### config.mk
export PLATFORM = asap7
export DESIGN_NAME = vga_draw_sched_flat
export DESIGN_NICKNAME = d
export VERILOG_FILES = /design/src/rtl/vga_draw_sched_if.sv /design/src/rtl/vga_draw_sched.sv /design/src/flat_wrapper.sv
export SDC_FILE = /design/constraint.sdc
export NUM_CORES = 1
export LEC_CHECK = 0
export BUFFER_PORTS_ARGS = -buffer_cell BUFx2_ASAP7_75t_R
export CORE_ASPECT_RATIO = 1.1
export CORE_UTILIZATION = 45
export CORNER = TC
export CTS_CLUSTER_SIZE = 28
export DETAILED_ROUTE_END_ITERATION = 8
export MAX_ROUTING_LAYER = M5
export PLACE_DENSITY = 0.77
export SYNTH_ARGS = -nofsm -noshare
export SYNTH_HDL_FRONTEND = slang
export SYNTH_SLANG_ARGS = --single-unit
### constraint.sdc
# times in ps, capacitances in fF
create_clock -name clk -period 280 [get_ports clk]
set_clock_uncertainty 5 [all_clocks]
set_input_delay 28 -clock clk [delete_from_list [all_inputs] [get_ports clk]]
set_output_delay 28 -clock clk [all_outputs]
set_load 5 [all_outputs]
### src/rtl/vga_draw_sched_if.sv
// Bundled control, engine and VGA write-port signals of the drawing scheduler.
// The slave modport is the scheduler; the master modport is the top level driving it.
interface vga_draw_sched_if #(
  parameter int NUM_REQ = 4
);
  // Handshakes: start is a level request answered by done, and done holds until start drops.
  // req_start[i] stays high until the engine raises req_done[i].
  // req_done[i] must then fall before the next job can be scanned.
  logic                   start;
  logic [NUM_REQ-1:0]     job_en;
  logic                   done;
  logic [NUM_REQ-1:0]     req_start;
  logic [NUM_REQ-1:0]     req_done;
  logic [NUM_REQ*8-1:0]   req_x;
  logic [NUM_REQ*7-1:0]   req_y;
  logic [NUM_REQ*3-1:0]   req_colour;
  logic [NUM_REQ-1:0]     req_plot;
  logic [7:0]             vga_x;
  logic [6:0]             vga_y;
  logic [2:0]             vga_colour;
  logic                   vga_plot;
  logic [2:0]             active_job;
  logic [15:0]            plot_count;
  logic [2:0]             state_dbg;

  modport master (
    output start, job_en, req_done, req_x, req_y, req_colour, req_plot,
    input  done, req_start, vga_x, vga_y, vga_colour, vga_plot,
           active_job, plot_count, state_dbg
  );

  modport slave (
    input  start, job_en, req_done, req_x, req_y, req_colour, req_plot,
    output done, req_start, vga_x, vga_y, vga_colour, vga_plot,
           active_job, plot_count, state_dbg
  );
endinterface

### src/rtl/vga_draw_sched.sv
// Runs the enabled drawing engines one after another and muxes the active engine onto the VGA port.
// Define VGA_DRAW_SCHED_CLIP_EN to drop pixels outside the 160x120 screen.
module vga_draw_sched #(
  parameter int NUM_REQ = 4
) (
  input  logic             clk,
  input  logic             rst,
  vga_draw_sched_if.slave  bus
);
  localparam int IW = (NUM_REQ > 2) ? $clog2(NUM_REQ) : 1;

  localparam logic [2:0] S_IDLE    = 3'd0;
  localparam logic [2:0] S_SCAN    = 3'd1;
  localparam logic [2:0] S_LAUNCH  = 3'd2;
  localparam logic [2:0] S_WAIT    = 3'd3;
  localparam logic [2:0] S_RELEASE = 3'd4;
  localparam logic [2:0] S_FINISH  = 3'd5;

  logic [2:0]          state;
  logic [IW-1:0]       idx;
  logic [NUM_REQ-1:0]  job_en_q;
  logic                done_q;
  logic [7:0]          vga_x_q;
  logic [6:0]          vga_y_q;
  logic [2:0]          vga_colour_q;
  logic                vga_plot_q;
  logic [15:0]         plot_count_q;

  logic                cur_en;
  logic                cur_done;
  logic                cur_plot;
  logic [7:0]          sel_x;
  logic [6:0]          sel_y;
  logic [2:0]          sel_colour;
  logic [NUM_REQ-1:0]  req_start_c;
  logic                launched;
  logic                last_idx;
  logic                on_screen;
  logic                fwd;

  assign launched = (state == S_LAUNCH) || (state == S_WAIT);
  assign last_idx = (idx == IW'(NUM_REQ - 1));

  // Everything from non-active engines is masked here, so stray done/plot strobes never leak.
  always_comb begin
    cur_en      = 1'b0;
    cur_done    = 1'b0;
    cur_plot    = 1'b0;
    sel_x       = 8'd0;
    sel_y       = 7'd0;
    sel_colour  = 3'd0;
    req_start_c = '0;
    for (int i = 0; i < NUM_REQ; i++) begin
      if (idx == IW'(i)) begin
        cur_en         = job_en_q[i];
        cur_done       = bus.req_done[i];
        cur_plot       = bus.req_plot[i];
        sel_x          = bus.req_x[i*8 +: 8];
        sel_y          = bus.req_y[i*7 +: 7];
        sel_colour     = bus.req_colour[i*3 +: 3];
        req_start_c[i] = launched;
      end
    end
  end

`ifdef VGA_DRAW_SCHED_CLIP_EN
  assign on_screen = (sel_x < 8'd160) && (sel_y < 7'd120);
`else
  assign on_screen = 1'b1;
`endif

  assign fwd = launched && cur_plot && on_screen;

  always_ff @(posedge clk) begin
    if (rst) begin
      state    <= S_IDLE;
      idx      <= '0;
      job_en_q <= '0;
      done_q   <= 1'b0;
    end else begin
      done_q <= (state == S_FINISH);
      case (state)
        S_IDLE: begin
          if (bus.start) begin
            job_en_q <= bus.job_en;
            idx      <= '0;
            state    <= S_SCAN;
          end
        end
        S_SCAN: begin
          if (cur_en)        state <= S_LAUNCH;
          else if (last_idx) state <= S_FINISH;
          else               idx   <= idx + 1'b1;
        end
        S_LAUNCH: state <= S_WAIT;
        S_WAIT: begin
          if (cur_done) state <= S_RELEASE;
        end
        // The engine must drop done before the next job, so a held done is never mistaken for completion.
        S_RELEASE: begin
          if (!cur_done) begin
            if (last_idx) begin
              state <= S_FINISH;
            end else begin
              idx   <= idx + 1'b1;
              state <= S_SCAN;
            end
          end
        end
        S_FINISH: begin
          if (!bus.start) state <= S_IDLE;
        end
        default: state <= S_IDLE;
      endcase
    end
  end

  always_ff @(posedge clk) begin
    if (rst) begin
      vga_x_q      <= 8'd0;
      vga_y_q      <= 7'd0;
      vga_colour_q <= 3'd0;
      vga_plot_q   <= 1'b0;
      plot_count_q <= 16'd0;
    end else begin
      vga_plot_q <= fwd;
      if (launched && cur_plot) begin
        vga_x_q      <= sel_x;
        vga_y_q      <= sel_y;
        vga_colour_q <= sel_colour;
      end
      if (state == S_IDLE && bus.start)
        plot_count_q <= 16'd0;
      else if (fwd && plot_count_q != 16'hFFFF)
        plot_count_q <= plot_count_q + 16'd1;
    end
  end

  assign bus.done       = done_q;
  assign bus.req_start  = req_start_c;
  assign bus.vga_x      = vga_x_q;
  assign bus.vga_y      = vga_y_q;
  assign bus.vga_colour = vga_colour_q;
  assign bus.vga_plot   = vga_plot_q;
  assign bus.plot_count = plot_count_q;
  assign bus.state_dbg  = state;
  assign bus.active_job = (launched || state == S_RELEASE) ? 3'(idx) : 3'd0;
endmodule

### src/flat_wrapper.sv
// flat-port wrapper written by rule: the top's interface ports become plain ports
module vga_draw_sched_flat 
#(
  parameter int NUM_REQ = 4
)
  (clk, rst, bus_start, bus_job_en, bus_req_done, bus_req_x, bus_req_y, bus_req_colour, bus_req_plot, bus_done, bus_req_start, bus_vga_x, bus_vga_y, bus_vga_colour, bus_vga_plot, bus_active_job, bus_plot_count, bus_state_dbg);
  vga_draw_sched_if #(.NUM_REQ(NUM_REQ)) bus_i ();
  input  logic clk;
  input  logic rst;
  input wire logic [$bits(bus_i.start)-1:0] bus_start;
  input wire logic [$bits(bus_i.job_en)-1:0] bus_job_en;
  input wire logic [$bits(bus_i.req_done)-1:0] bus_req_done;
  input wire logic [$bits(bus_i.req_x)-1:0] bus_req_x;
  input wire logic [$bits(bus_i.req_y)-1:0] bus_req_y;
  input wire logic [$bits(bus_i.req_colour)-1:0] bus_req_colour;
  input wire logic [$bits(bus_i.req_plot)-1:0] bus_req_plot;
  output wire logic [$bits(bus_i.done)-1:0] bus_done;
  output wire logic [$bits(bus_i.req_start)-1:0] bus_req_start;
  output wire logic [$bits(bus_i.vga_x)-1:0] bus_vga_x;
  output wire logic [$bits(bus_i.vga_y)-1:0] bus_vga_y;
  output wire logic [$bits(bus_i.vga_colour)-1:0] bus_vga_colour;
  output wire logic [$bits(bus_i.vga_plot)-1:0] bus_vga_plot;
  output wire logic [$bits(bus_i.active_job)-1:0] bus_active_job;
  output wire logic [$bits(bus_i.plot_count)-1:0] bus_plot_count;
  output wire logic [$bits(bus_i.state_dbg)-1:0] bus_state_dbg;
  assign bus_i.start = bus_start;
  assign bus_i.job_en = bus_job_en;
  assign bus_i.req_done = bus_req_done;
  assign bus_i.req_x = bus_req_x;
  assign bus_i.req_y = bus_req_y;
  assign bus_i.req_colour = bus_req_colour;
  assign bus_i.req_plot = bus_req_plot;
  assign bus_done = bus_i.done;
  assign bus_req_start = bus_i.req_start;
  assign bus_vga_x = bus_i.vga_x;
  assign bus_vga_y = bus_i.vga_y;
  assign bus_vga_colour = bus_i.vga_colour;
  assign bus_vga_plot = bus_i.vga_plot;
  assign bus_active_job = bus_i.active_job;
  assign bus_plot_count = bus_i.plot_count;
  assign bus_state_dbg = bus_i.state_dbg;
  vga_draw_sched #(.NUM_REQ(NUM_REQ)) u_core (.clk(clk), .rst(rst), .bus(bus_i));
endmodule
; ---- Yosys cells after proc, flatten, opt, wreduce, memory -nomap -nowiden
; Cells that the tools add are included.
; W data, S select, Z words.
[word_totals]
out_inout_bits = 46
in_bits = 87
register_bits = 45
[classes]
n_eq_ne = 15
n_addsub = 2
reduce_logical = 12
n_mux = 42
[op_table]
columns = operator, n
row1 = $mux W3, 11
row2 = $mux W8, 4
row3 = $mux W7, 4
row4 = $pmux W3 S6, 1
row5 = $add A16 B1 Y16 const B, 1
row6 = $mux W1, 16
row7 = $ne A16 B16 Y1 const B, 1
row8 = $mux W2, 5
row9 = $ne A2 B2 Y1 const B, 4
row10 = $eq A3 B2 Y1 const B, 2
row11 = $eq A3 B3 Y1 const B, 2
row12 = $pmux W2 S3, 1
row13 = $reduce_and A5 Y1, 1
row14 = $eq A2 B2 Y1 const B, 2
row15 = $reduce_and A4 Y1, 1
row16 = $eq A3 B1 Y1 const B, 1
row17 = $logic_and A1 B1 Y1, 3
row18 = $logic_not A3 Y1, 1
row19 = $ne A3 B1 Y1 const B, 1
row20 = $reduce_bool A3 Y1, 1
row21 = $add A2 B1 Y2 const B, 1
row22 = $eq A2 B1 Y1 const B, 1
row23 = $logic_not A2 Y1, 1
row24 = $logic_or A1 B1 Y1, 2
row25 = other kinds (3), 3

; ---- Logic depth before layout (Yosys ltp)
; Gate-level depths: netlist (run 1).
[depth]
ltp_word = 7
mapped_depth = 8
mapped_depth_nobuf = 6

; ---- Worst setup path before layout (run 1)
; No wires, ideal clock.
[synth_timing]
kind = reg-to-reg
startpoint = reg u_core.plot_count_q[0] (netlist: u_core.bus.plot_count[0])
endpoint = reg u_core.plot_count_q[11] (netlist: u_core.bus.plot_count[11])
path_stages_with_launch = 7
setup_slack_ps = -39.4
path_buffers = 0
setup_time_ps = 20.2
t_arrival_ps = 294.2
required_time_ps = 254.8
path_cell_list = DFFHQNx1 > OR5x1 > OR5x2 > OR3x1 > OR3x1 > NAND2x1 > AND3x2
[synth_between]
elab_chain_len = 2
[synth_lines]
columns = element, line
row1 = "start, declared", vga_draw_sched.sv:27  ; logic [15:0] plot_count_q;
row2 = "start signal, assigned", vga_draw_sched.sv:135  ; plot_count_q <= plot_count_q + 16'd1;
row3 = branches (longest 2 deep; another with $add A16 B1 Y16), --
; Parallel ways; which one is timed is not known.
; A chain may end at the register's enable or synchronous reset.

; ---- Final worst setup path (run 1)
[layout_timing]
startpoint = reg u_core.idx[1]
endpoint = reg u_core.vga_y_q[3] (netlist: u_core.bus.vga_y[3])
[layout_between]
elab_chain_len = 6
[layout_lines]
columns = element, line
row1 = "start, declared", vga_draw_sched.sv:20  ; logic [IW-1:0] idx;
row2 = "start signal, assigned", vga_draw_sched.sv:93  ; else idx <= idx + 1'b1;
row3 = "start signal, assigned", vga_draw_sched.sv:105  ; idx <= idx + 1'b1;
row4 = $logic_not A2 Y1, vga_draw_sched.sv:54  ; if (idx == IW'(i)) begin
row5 = $mux W1 (4 in a row), vga_draw_sched.sv:54
row6 = $logic_and A1 B1 Y1, vga_draw_sched.sv:127  ; if (launched && cur_plot) begin
row7 = "end signal, assigned", vga_draw_sched.sv:129  ; vga_y_q <= sel_y;
row8 = "end, declared", vga_draw_sched.sv:24  ; logic [6:0] vga_y_q;
; Several ways; a longest one is shown, not always the timed one.

==> summary.txt, run 1 <==
Run status
  – Status: complete, but fails checks
  – Failing checks: negative setup slack

Floorplanning
  – Starting Density: 46.4%
  – Core area: 97.0 um2
  – Width of the die: 11.5 um
  – Die Ht: 12.5 um
  – Rows: 38
  – Die footprint: 144 um2
  – I/O Pins: 133

Layout
  – Commonest non-fill, non-tap cell in the layout: BUFx2
  – Post-layout util: 66.2%
  – Filler instances: 526
  – Non-Filler Cell Area, Final: 64.2 um2
  – ANT cells: 0
  – Share of layout cells above drive strength 1: 52.9%
  – Fin nets: 661
  – Most frequent cells in the layout: 136 x BUFx2, 82 x INVx1, 59 x NAND2x1
  – Synth-to-Final Area Change: 42.8%
  – Fin cells: 651

GRT
  – Vias in the first global route: 4089
  – Total grt overflow: 0
  – First-pass GRT wire length: 1.90 mm
  – Largest net degree at the start of global routing: 33
  – GRT Overall Usage: 13.2%

Setup path
  – RR Endpoint: u_core.bus.vga_y[3]
  – Flop2flop setup slack: -31 ps
  – Critical setup path kind: reg -> reg
  – Worst-path maximum fanout: 7
  – Worst path slowest cell: DFFHQNx3
  – Depth of the most critical reg-to-reg path: 9
  – Worst R2R Start: u_core.idx[1]
  – Largest stage delay, worst path: 84 ps
  – Req. time, crit path: 330 ps
  – Worst setup EP type: flip-flop
  – Startpoint Class: flip-flop
  – Worst-path cell chain: NAND2x1, OA211x2, OR4x2, BUFx6f, BUFx3, BUFx12f, INVx4, OA21x2, AOI211x1
  – WP data arrival: between 300 and 400 ps

Run
  – MaxCap Viol Count: 0

Placed design
  – Routability congestion estimate: 0.561
  – Post-DP HPWL: between 800 and 900 um
  – Dpl cell area: 57.4 um2
  – Port bufs: 131
  – Pre-CTS setup slack: -33.6 ps
  – Inst Count DP: 611

Logic synthesis
  – Yosys warns: 1
  – Synthesized area: 45.0 um2
  – Sequential share of the synthesized area: 29.2%
  – Yosys top cell by area: DFFHQNx1
  – Mean Syn Cell Area: approximately 0.11 um2
  – Area fraction of the dominant cell type after synthesis: around 29%
  – Cell variety after synth: 34
  – Syn Nets: 488
  – Cells after synthesis: around 400
  – Seq cells post-synth: 45
  – Top post-synthesis cells by area: DFFHQNx1 29%, NAND2x1 12%, OA211x2 12%, INVx1 8.4%, AOI211x1 7.0%

Timing
  – Worst slew margin: 72.9%
  – Unrepaired setup endpoints after global routing: true
  – Min Tclk post-route: a little over 300 ps
  – Post-route setup slack: -30.7 ps
  – Slew Viols, Final: 0
  – Worst slew pin tran: between 80 and 90 ps
  – Max Clock Freq: about 3200 MHz
  – Setup-failing EPs final: 41
  – Final hold viol count: 0
  – Final Cycle Share: 111%

Drt
  – Post-DR vias/cell: 6.30
  – Routed WL per cell: approximately 1.8 um
  – TritonRoute pass-1 iters: 4
  – Post-Route WL: 1.17 mm
  – DRC: 0
  – First DRT Iteration DRCs: 98
  – Post-detailed-route count of antenna-violating nets: 0
  – Vias post-DR: 4102

Power
  – Pwr dens: 15200 nW/um2
  – Leakage: 69.0 nW
  – Peak VDD IR: between 0.005 and 0.006 V
  – Final Power: 0.974 mW

CTS
  – Clk buf depth: 2
  – CTS Buf Count: 5
  – TritonCTS clock tree: done
  – Root buf cell: BUFx2
  – CTS H-Tree Depth: 2
  – CTS Sinks: 45
  – Worst skew pair latency: 57 ps
  – Clk slew on worst S/H paths: about 44 ps

Hold path
  – Min-Delay Endpoint: u_core.job_en_q[1]
  – Hold path depth: 3
  – Min-delay worst type: in -> reg
  – Hold wc startpoint: bus_job_en[1]
==> through the flow <==
stage | hold WS [ps] | setup TNS, ps
finish | 6.86 | -941
global route | 2.53 | -1220
CTS | 5.64 | -592
detailed placement | 52.3 | -610
global placement | 51.1 | -439
floorplan | 31.7 | -460
==> power breakdown <==
part           switching (mW)  internal, mW
clock network          0.0659        0.0615
logic                   0.288         0.291
registers              0.0225         0.246
total                   0.376         0.598
==> flip-flops by register name, indices dropped and copies added, names as in the netlist <==
signal / flops
u_core.bus.state_dbg: 3
u_core.bus.vga_y: 7
u_core.bus.vga_plot: 1
u_core.idx: 2
u_core.bus.vga_colour: 3
u_core.bus.plot_count: 16
u_core.bus.vga_x: 8
u_core.job_en_q: 4
u_core.bus.done: 1
==> layout make-up <==
type	instances	area [um2]	share of cell area, %
multi-input combinational	241	26.2	40.8
timing repair buffer	190	17.3	26.9
sequential	45	13.2	20.5
inverter	87	4.01	6.25
tap	76	2.22	3.45
clock buffer	7	0.919	1.43
timing repair inverter	3	0.321	0.500
clock inverter	1	0.0729	0.114
tie	1	0.0437	0.0682
==> routing by layer <==
layer / up-vias / GRT usage, % / routed length (um)
M4: 63 / 2.07 / 101
M3: 268 / 21.3 / 565
M7: - / - / 0
M5: 0 / 3.51 / 62
M6: 0 / - / 0
M2: 2095 / 22.4 / 441
M1: 1676 / - / -
==> critical path, delay by kind of cell (launching register included) <==
| family | cells | cell delay (ps) |
|---|---|---|
| flip-flops | 1 | 84 |
| AND/OR/NAND/NOR | 2 | 67 |
| AO/OA/AOI/OAI | 3 | 67 |
| buffers and inverters | 4 | 79 |
==> repair_timing <==
action | in CTS | in global routing
setup buffers | 13 | 5
gates resized for setup | 64 | 12
gates cloned | 8 | 2
pin swaps | 24 | 10
hold endpoints to repair | 5 | 0
hold buffers | 5 | 0
endpoints found under the setup margin | 46 | 46
==> kinds of logic after synthesis <==
logic type,share of synthesized area (%)
flops,29.2
xor+xnor,1.14
buf+inv,13.4
simple gates,27.1
other cells,0.0973
compound gates,29.0
==> Yosys cell counts <==
cell	count
INVx1	86
NAND2x1	62
DFFHQNx1	45
OA211x2	45
OA21x2	24
BUFx2	22
AND3x1	18
AOI211x1	18
OR3x1	15
AND2x2	10
NOR2x1	8
AO21x1	5
OR4x1	4
AND4x1	3
AOI21x1	3
BUFx6f	3
OR4x2	3
OR5x1	3
AND3x2	2
AO221x1	2
AO32x1	2
AOI221x1	2
BUFx3	2
OAI21x1	2
OR2x2	2
XNOR2x1	2
AND2x4	1
AO211x2	1
INVx2	1
NOR2x2	1
OR3x2	1
OR5x2	1
TIELOx1	1
XNOR2x2	1
==> worst max-delay path by stage <==
| stage | cells after the start | endpoint | startpoint | slack [ps] |
|---|---|---|---|---|
| 2_1_floorplan | 6 | u_core.bus.plot_count[11] | u_core.bus.plot_count[0] | -37 |
| 3_3_place_gp | 6 | u_core.bus.plot_count[11] | u_core.bus.plot_count[4] | -29 |
| 3_5_place_dp | 6 | u_core.bus.plot_count[11] | u_core.bus.plot_count[3] | -34 |
| 4_1_cts | 6 | u_core.bus.plot_count[11] | u_core.bus.plot_count[4] | -29 |
| 5_1_grt | 6 | u_core.bus.plot_count[13] | u_core.bus.plot_count[4] | -37 |
| 6_report | 9 | u_core.bus.vga_y[3] | u_core.idx[1] | -31 |
Note: power is estimated with default switching activity, not from simulation.
==> run 2, diff against run 1 <==
--- a/config.mk
+++ b/config.mk
@@ -6,13 +6,16 @@
 export NUM_CORES = 1
 export LEC_CHECK = 0
 export BUFFER_PORTS_ARGS = -buffer_cell BUFx2_ASAP7_75t_R
+export CELL_PAD_IN_SITES_DETAIL_PLACEMENT = 0
+export CELL_PAD_IN_SITES_GLOBAL_PLACEMENT = 1
 export CORE_ASPECT_RATIO = 1.1
-export CORE_UTILIZATION = 45
+export CORE_UTILIZATION = 40
 export CORNER = TC
 export CTS_CLUSTER_SIZE = 28
 export DETAILED_ROUTE_END_ITERATION = 8
+export HOLD_SLACK_MARGIN = 10.0
 export MAX_ROUTING_LAYER = M5
-export PLACE_DENSITY = 0.77
+export PLACE_DENSITY_LB_ADDON = 0.1
 export SYNTH_ARGS = -nofsm -noshare
 export SYNTH_HDL_FRONTEND = slang
 export SYNTH_SLANG_ARGS = --single-unit
==> constraint.sdc (replaced) <==
# times in ps, capacitances in fF
create_clock -name clk -period 380 [get_ports clk]
set_clock_uncertainty 5 [all_clocks]
set_input_delay 38 -clock clk [delete_from_list [all_inputs] [get_ports clk]]
set_output_delay 38 -clock clk [all_outputs]
set_load 5 [all_outputs]
==> run 2 against run 1 <==
The run now ends clean. Combinational power shrank 43%. Count of clock-buffer cells in the layout grew 1. Register-to-register slack better by 64 ps. Critical endpoint is now bus_active_job[0]. Largest cell class unchanged.
==> summary.txt, run 2 (synthesized netlist as in run 1, its figures left out) <==
GRT
  – Total grt overflow: 0 (unchanged)
  – First-pass GRT wire length: 1.68 mm (-12%)
  – Vias in the first global route: 3670 (-10%)
  – Largest net degree at the start of global routing: 72 (+120%)
  – GRT Overall Usage: 10.3% (-2.9 points)

Setup path
  – Worst setup EP type: output port
  – Req. time, crit path: 337 ps (+7 ps)
  – Depth of the most critical reg-to-reg path: 6 (-3)
  – Worst-path maximum fanout: 8 (+1)
  – Critical setup path kind: reg -> out
  – Startpoint Class: flip-flop
  – WP data arrival: 304 ps (-56 ps)

Drt
  – Wl on M2: 422 um (-4.3%)
  – First DRT Iteration DRCs: 133 (+36%)
  – DRC: 0 (unchanged)
  – Post-Route WL: 1.02 mm (-13%)
  – Routed WL per cell: 1.69 um (-6.3%)
  – Routed wl M4: 116 um (+15%)
  – Post-detailed-route count of antenna-violating nets: 0 (unchanged)
  – Vias post-DR: 3710 (-9.6%)
  – TritonRoute pass-1 iters: 3 (-1)
  – Post-DR vias/cell: 6.13 (-2.7%)
  – WL M3: 436 um (-23%)

Placed design
  – Pre-CTS setup slack: 38.0 ps (+71.6 ps)
  – Port bufs: 131 (unchanged)
  – Routability congestion estimate: 0.580 (+3.4%)
  – Post-DP HPWL: 798 um (-3.8%)

Timing
  – Worst slew pin tran: 135 ps (+48.5 ps)
  – Post-route setup slack: 32.9 ps (+63.6 ps)
  – Slew Viols, Final: 0 (unchanged)
  – Min Tclk post-route: 347 ps
  – Unrepaired setup endpoints after global routing: false
  – Worst slew margin: 57.8% (-15 points)
  – Final hold viol count: 0 (unchanged)
  – Final Cycle Share: 91.3%
  – Max Clock Freq: 2880 MHz
  – Setup-failing EPs final: 0 (-100%)
  – TNS Setup: 0 ps (+941 ps)

Power
  – Pwr dens: 11400 nW/um2 (-25%)
  – Final Power: 0.652 mW (-33%)
  – Peak VDD IR: 0.00576 V (-0.68%)
  – Leakage: 50.8 nW (-26%)

Layout
  – Commonest non-fill, non-tap cell in the layout: BUFx2
  – Fin nets: 611 (-7.6%)
  – Most frequent cells in the layout: 135 x BUFx2, 86 x INVx1, 62 x NAND2x1
  – Post-layout util: 52.6% (-14 points)
  – Max FFs per register: 16 (unchanged)
  – ANT cells: 0 (unchanged)
  – Share of layout cells above drive strength 1: 46.7% (-6.2 points)
  – Synth-to-Final Area Change: 26.9%

CTS
  – PostCTS Resize Cnt: 0 (-100%)
  – Clk buf depth: 2 (unchanged)
  – CTS Sinks: 45 (unchanged)
  – CTS Buf Count: 5 (unchanged)
  – Clk slew on worst S/H paths: 27 ps (-17 ps)
  – TritonCTS clock tree: done
  – Root buf cell: BUFx4
  – Worst skew pair latency: 59 ps (+2 ps)
  – CTS H-Tree Depth: 2 (unchanged)

Run status
  – Status: finished clean

Floorplanning
  – Rows: 40 (+5.3%)
  – Width of the die: 12.1 um (+5.0%)
  – Starting Density: 41.4% (-4.9 points)
  – I/O Pins: 133 (unchanged)
  – Die footprint: 159 um2 (+10%)
  – Die Ht: 13.1 um (+5.1%)
  – Core area: 108 um2 (+12%)

Run
  – MaxCap Viol Count: 0 (unchanged)

Hold path
  – Hold path depth: 3 (unchanged)
  – Min-delay worst type: in -> reg
==> run 2: cell count changes in the layout (fill, tap and decap cells not counted), sizes merged <==
| cell | before | now |
|---|---|---|
| INV | 91 | 87 |
| BUF | 197 | 151 |
==> run 2: where the power goes <==
group	internal [mW]	total (mW)	leakage, nW	switching [mW]
Combinational	0.149	0.330	38.8	0.181
Sequential	0.181	0.201	10.0	0.0196
Clock	0.0720	0.121	1.93	0.0489
Total	0.402	0.652	50.8	0.250
==> run 2: worst paths after layout <==
path,startpoint,to,slack [ps]
max,u_core.bus.state_dbg[1],bus_active_job[0],33
min,bus_job_en[1],u_core.job_en_q[1],21
max reg2reg,u_core.idx[0],u_core.bus.vga_y[1],34
min reg2reg,u_core.bus.plot_count[15],u_core.bus.plot_count[15],52
==> run 2: stage by stage <==
stage / instances / area [um2] / hold WS, ps
final: 605 / 57.1 / 20.9
after CTS: 605 / 57.1 / 18.7
after global placement: 593 / 55.4 / 52.5
after global routing: 605 / 57.1 / 17.9
after floorplan: 401 / 45.0 / 41.7
after detailed placement: 593 / 55.4 / 52.7
==> run 2: final cells by class <==
cell class,count,area (um2)
Multi-Input combinational cell,241,25.7
Timing Repair Buffer,143,10.6
Clock buffer,8,1.36
Sequential cell,45,13.2
Inverter,87,3.82
Tap cell,80,2.33
Tie cell,1,0.0437
Fill cell,631,51.4
==> run 2: critical path, stage by stage (launching register included) <==
cell      delay, ps
DFFHQNx1         82
INVx1            43
AND2x2           40
INVx1            11
OA21x2           25
NOR2x1           11
BUFx2            31
==> run 2: what timing repair did <==
item / 4_1_cts / 5_1_grt
hold buffers: 4 / 0
endpoints found under the hold margin: 4 / 0
setup buffers: 0 / 0
==> run 2: per-layer routing <==
metal / vias to the layer above / GRT usage, % / share of wire [%]
M1: 1578 / - / -
M2: 1864 / 17.5 / 41
M3: 211 / 14.3 / 43
M4: 57 / 4.48 / 11
M5: 0 / 2.79 / 4.3
M6: 0 / - / 0
M7: - / - / 0
==> run 3, diff against run 2 <==
--- a/config.mk
+++ b/config.mk
@@ -9,7 +9,7 @@
 export CELL_PAD_IN_SITES_DETAIL_PLACEMENT = 0
 export CELL_PAD_IN_SITES_GLOBAL_PLACEMENT = 1
 export CORE_ASPECT_RATIO = 1.1
-export CORE_UTILIZATION = 40
+export CORE_UTILIZATION = 25
 export CORNER = TC
 export CTS_CLUSTER_SIZE = 28
 export DETAILED_ROUTE_END_ITERATION = 8
==> run 3 against run 2 <==
Count of clock-buffer cells in the layout shrank 1. Die area grew 50%. Utilization shrank 20 points. Sequential cell count is the same. Total power shrank 6.1%. Clock power shrank 36%. Wire length grew 16%. Combinational power is essentially flat. Setup slack gained 0.053 ps. Sequential share of layout area shrank 0.065 points. Hold slack lost 4.3 ps.
==> summary.txt, run 3 (synthesized netlist as in run 1, its figures left out) <==
Placed design
  – Dpl cell area: 56.2 um2 (+1.5%)
  – Post-DP HPWL: 926 um (+16%)
  – Routability congestion estimate: 0.557 (-4.0%)
  – Port bufs: 131 (unchanged)

Layout
  – Non-Filler Cell Area, Final: 57.2 um2 (+0.28%)
  – Post-layout util: 32.6% (-20 points)
  – Synth-to-Final Area Change: 27.3%
  – Filler instances: 958 (+52%)
  – ANT cells: 0 (unchanged)
  – Fin nets: 613 (+0.33%)
  – Max FFs per register: 16 (unchanged)
  – Multi-input logic area: 25.7 um2 (unchanged)
  – Commonest non-fill, non-tap cell in the layout: BUFx2
  – Most frequent cells in the layout: 136 x BUFx2, 86 x INVx1, 62 x NAND2x1
  – Share of layout cells above drive strength 1: 46.8% (+0.10 points)
  – Register area: 13.2 um2 (unchanged)

Timing
  – Min Tclk post-route: 347 ps (-0.0529 ps)
  – Worst slew pin tran: 162 ps (+27.1 ps)
  – Worst slew margin: 49.3% (-8.5 points)
  – Unrepaired setup endpoints after global routing: false
  – Max Clock Freq: 2880 MHz (about the same)
  – Final hold viol count: 0 (unchanged)
  – Final Cycle Share: 91.3% (about the same)
  – Setup-failing EPs final: 0 (unchanged)
  – TNS Setup: 0 ps (unchanged)
  – Slew Viols, Final: 0 (unchanged)

CTS
  – Worst skew pair latency: 59 ps (about the same)
  – CTS Sinks: 45 (unchanged)
  – PostCTS Resize Cnt: 0 (unchanged)
  – Clk slew on worst S/H paths: 26 ps (about the same)
  – CTS Buf Count: 5 (unchanged)
  – CTS H-Tree Depth: 2 (unchanged)
  – Post-CTS Setup Repair Bufs: 0 (unchanged)
  – Clk buf depth: 2 (unchanged)
  – Root buf cell: BUFx4
  – TritonCTS clock tree: done

Drt
  – Post-Route WL: 1.19 mm (+16%)
  – First DRT Iteration DRCs: 58 (-56%)
  – TritonRoute pass-1 iters: 3 (unchanged)
  – Post-DR vias/cell: 5.93 (-3.3%)
  – Routed WL per cell: 1.89 um (+12%)
  – Vias post-DR: 3724 (+0.38%)
  – Post-detailed-route count of antenna-violating nets: 0 (unchanged)
  – DRC: 0 (unchanged)

Power
  – Peak VDD IR: 0.00208 V (-64%)
  – Leakage: 49.9 nW (-1.7%)
  – Pwr dens: 10700 nW/um2 (-6.3%)

Hold path
  – Min-delay worst type: in -> reg
  – Hold wc startpoint: rst
  – Hold path depth: 3 (unchanged)
  – Min-Delay Endpoint: u_core.bus.state_dbg[2]

Setup path
  – Flop2flop setup slack: 40 ps (+6 ps)
  – Critical path's top delay family: buffers and inverters
  – WP data arrival: 304 ps (about the same)
  – Worst setup EP type: output port
  – Critical setup path kind: reg -> out
  – Largest stage delay, worst path: 81 ps (about the same)
  – Depth of the most critical reg-to-reg path: 6 (unchanged)
  – Worst path most repeated cell: INVx1
  – Req. time, crit path: 337 ps (about the same)
  – Crit path buf inv count: 3 (unchanged)
  – RR Endpoint: u_core.bus.plot_count[3]
  – Worst-path cell chain: INVx1, AND2x2, INVx1, OA21x2, NOR2x1, BUFx2
  – Worst path slowest cell: DFFHQNx1
  – Worst-path maximum fanout: 8 (unchanged)
  – Startpoint Class: flip-flop
  – Worst R2R Start: u_core.bus.plot_count[0]

Floorplanning
  – Width of the die: 14.8 um (+22%)
  – Die Ht: 16.1 um (+22%)
  – Core area: 175 um2 (+62%)
  – I/O Pins: 133 (unchanged)
  – Die footprint: 237 um2 (+50%)
  – Starting Density: 25.6% (-16 points)
  – Rows: 51 (+28%)

GRT
  – Largest net degree at the start of global routing: 53 (-26%)
  – First-pass GRT wire length: 1.86 mm (+11%)
  – Total grt overflow: 0 (unchanged)
  – GRT Overall Usage: 8.13% (-2.2 points)
  – Vias in the first global route: 3771 (+2.8%)

Run
  – MaxCap Viol Count: 0 (unchanged)

Run status
  – Status: finished clean
## run 3: cell count changes in the layout (fill, tap and decap cells not counted), sizes merged
cell  before  now
BUF      151  152
## run 3: metal layers
layer | routed length [um] | up-vias | global-route usage, % | share of wire (%)
M7 | 0 | - | - | 0
M6 | 0 | 0 | - | 0
M5 | 137 | 0 | 4.56 | 12
M4 | 88 | 101 | 2.60 | 7.4
M3 | 494 | 181 | 10.8 | 42
M2 | 465 | 1860 | 13.2 | 39
M1 | - | 1582 | - | -
## run 3: area by class of cell
cell class / count / share of cell area, %
Multi-Input combinational cell: 241 / 45.0
Sequential cell: 45 / 23.0
Timing Repair Buffer: 145 / 18.8
Inverter: 87 / 6.68
Tap cell: 102 / 5.20
Clock buffer: 7 / 1.22
Tie cell: 1 / 0.0765
## run 3: worst reg2reg max path: stages (launching register included)
cell and delay (ps):
DFFHQNx1 73, OR5x1 58, OR5x2 74, NOR2x2 32, OR5x1 44, XNOR2x1 26, AND2x2 21
## run 3: worst max-delay path by stage
stage	startpoint	to	slack [ps]	depth (start not counted)
floorplan	u_core.bus.plot_count[0]	u_core.bus.plot_count[11]	61	6
global placement	u_core.bus.plot_count[0]	u_core.bus.plot_count[3]	41	6
detailed placement	u_core.bus.plot_count[0]	u_core.bus.plot_count[3]	35	6
CTS	u_core.bus.state_dbg[1]	bus_active_job[0]	27	6
global route	u_core.bus.state_dbg[1]	bus_active_job[0]	15	6
finish	u_core.bus.state_dbg[1]	bus_active_job[1]	33	6
## run 3: stage by stage
step | std cells | power, mW | setup slack [ps] | hold WS, ps
final | 628 | 0.612 | 32.9 | 16.5
after global routing | 628 | 0.644 | 14.6 | 13.2
after CTS | 628 | 0.621 | 26.8 | 14.2
after detailed placement | 617 | 0.545 | 35.4 | 52.7
after global placement | 617 | 0.545 | 40.8 | 53.0
after floorplan | 401 | 0.482 | 60.6 | 41.7
## run 3: timing repair
item	4_1_cts	5_1_grt
hold buffers	4	0
endpoints found under the hold margin	4	0
setup endpoints to repair	0	0
## run 3: power by group
group / switching [mW] / total [mW] / internal (mW)
sequential: 0.0204 / 0.202 / 0.181
combinational: 0.183 / 0.333 / 0.150
clock: 0.0459 / 0.0773 / 0.0314
total: 0.249 / 0.612 / 0.363
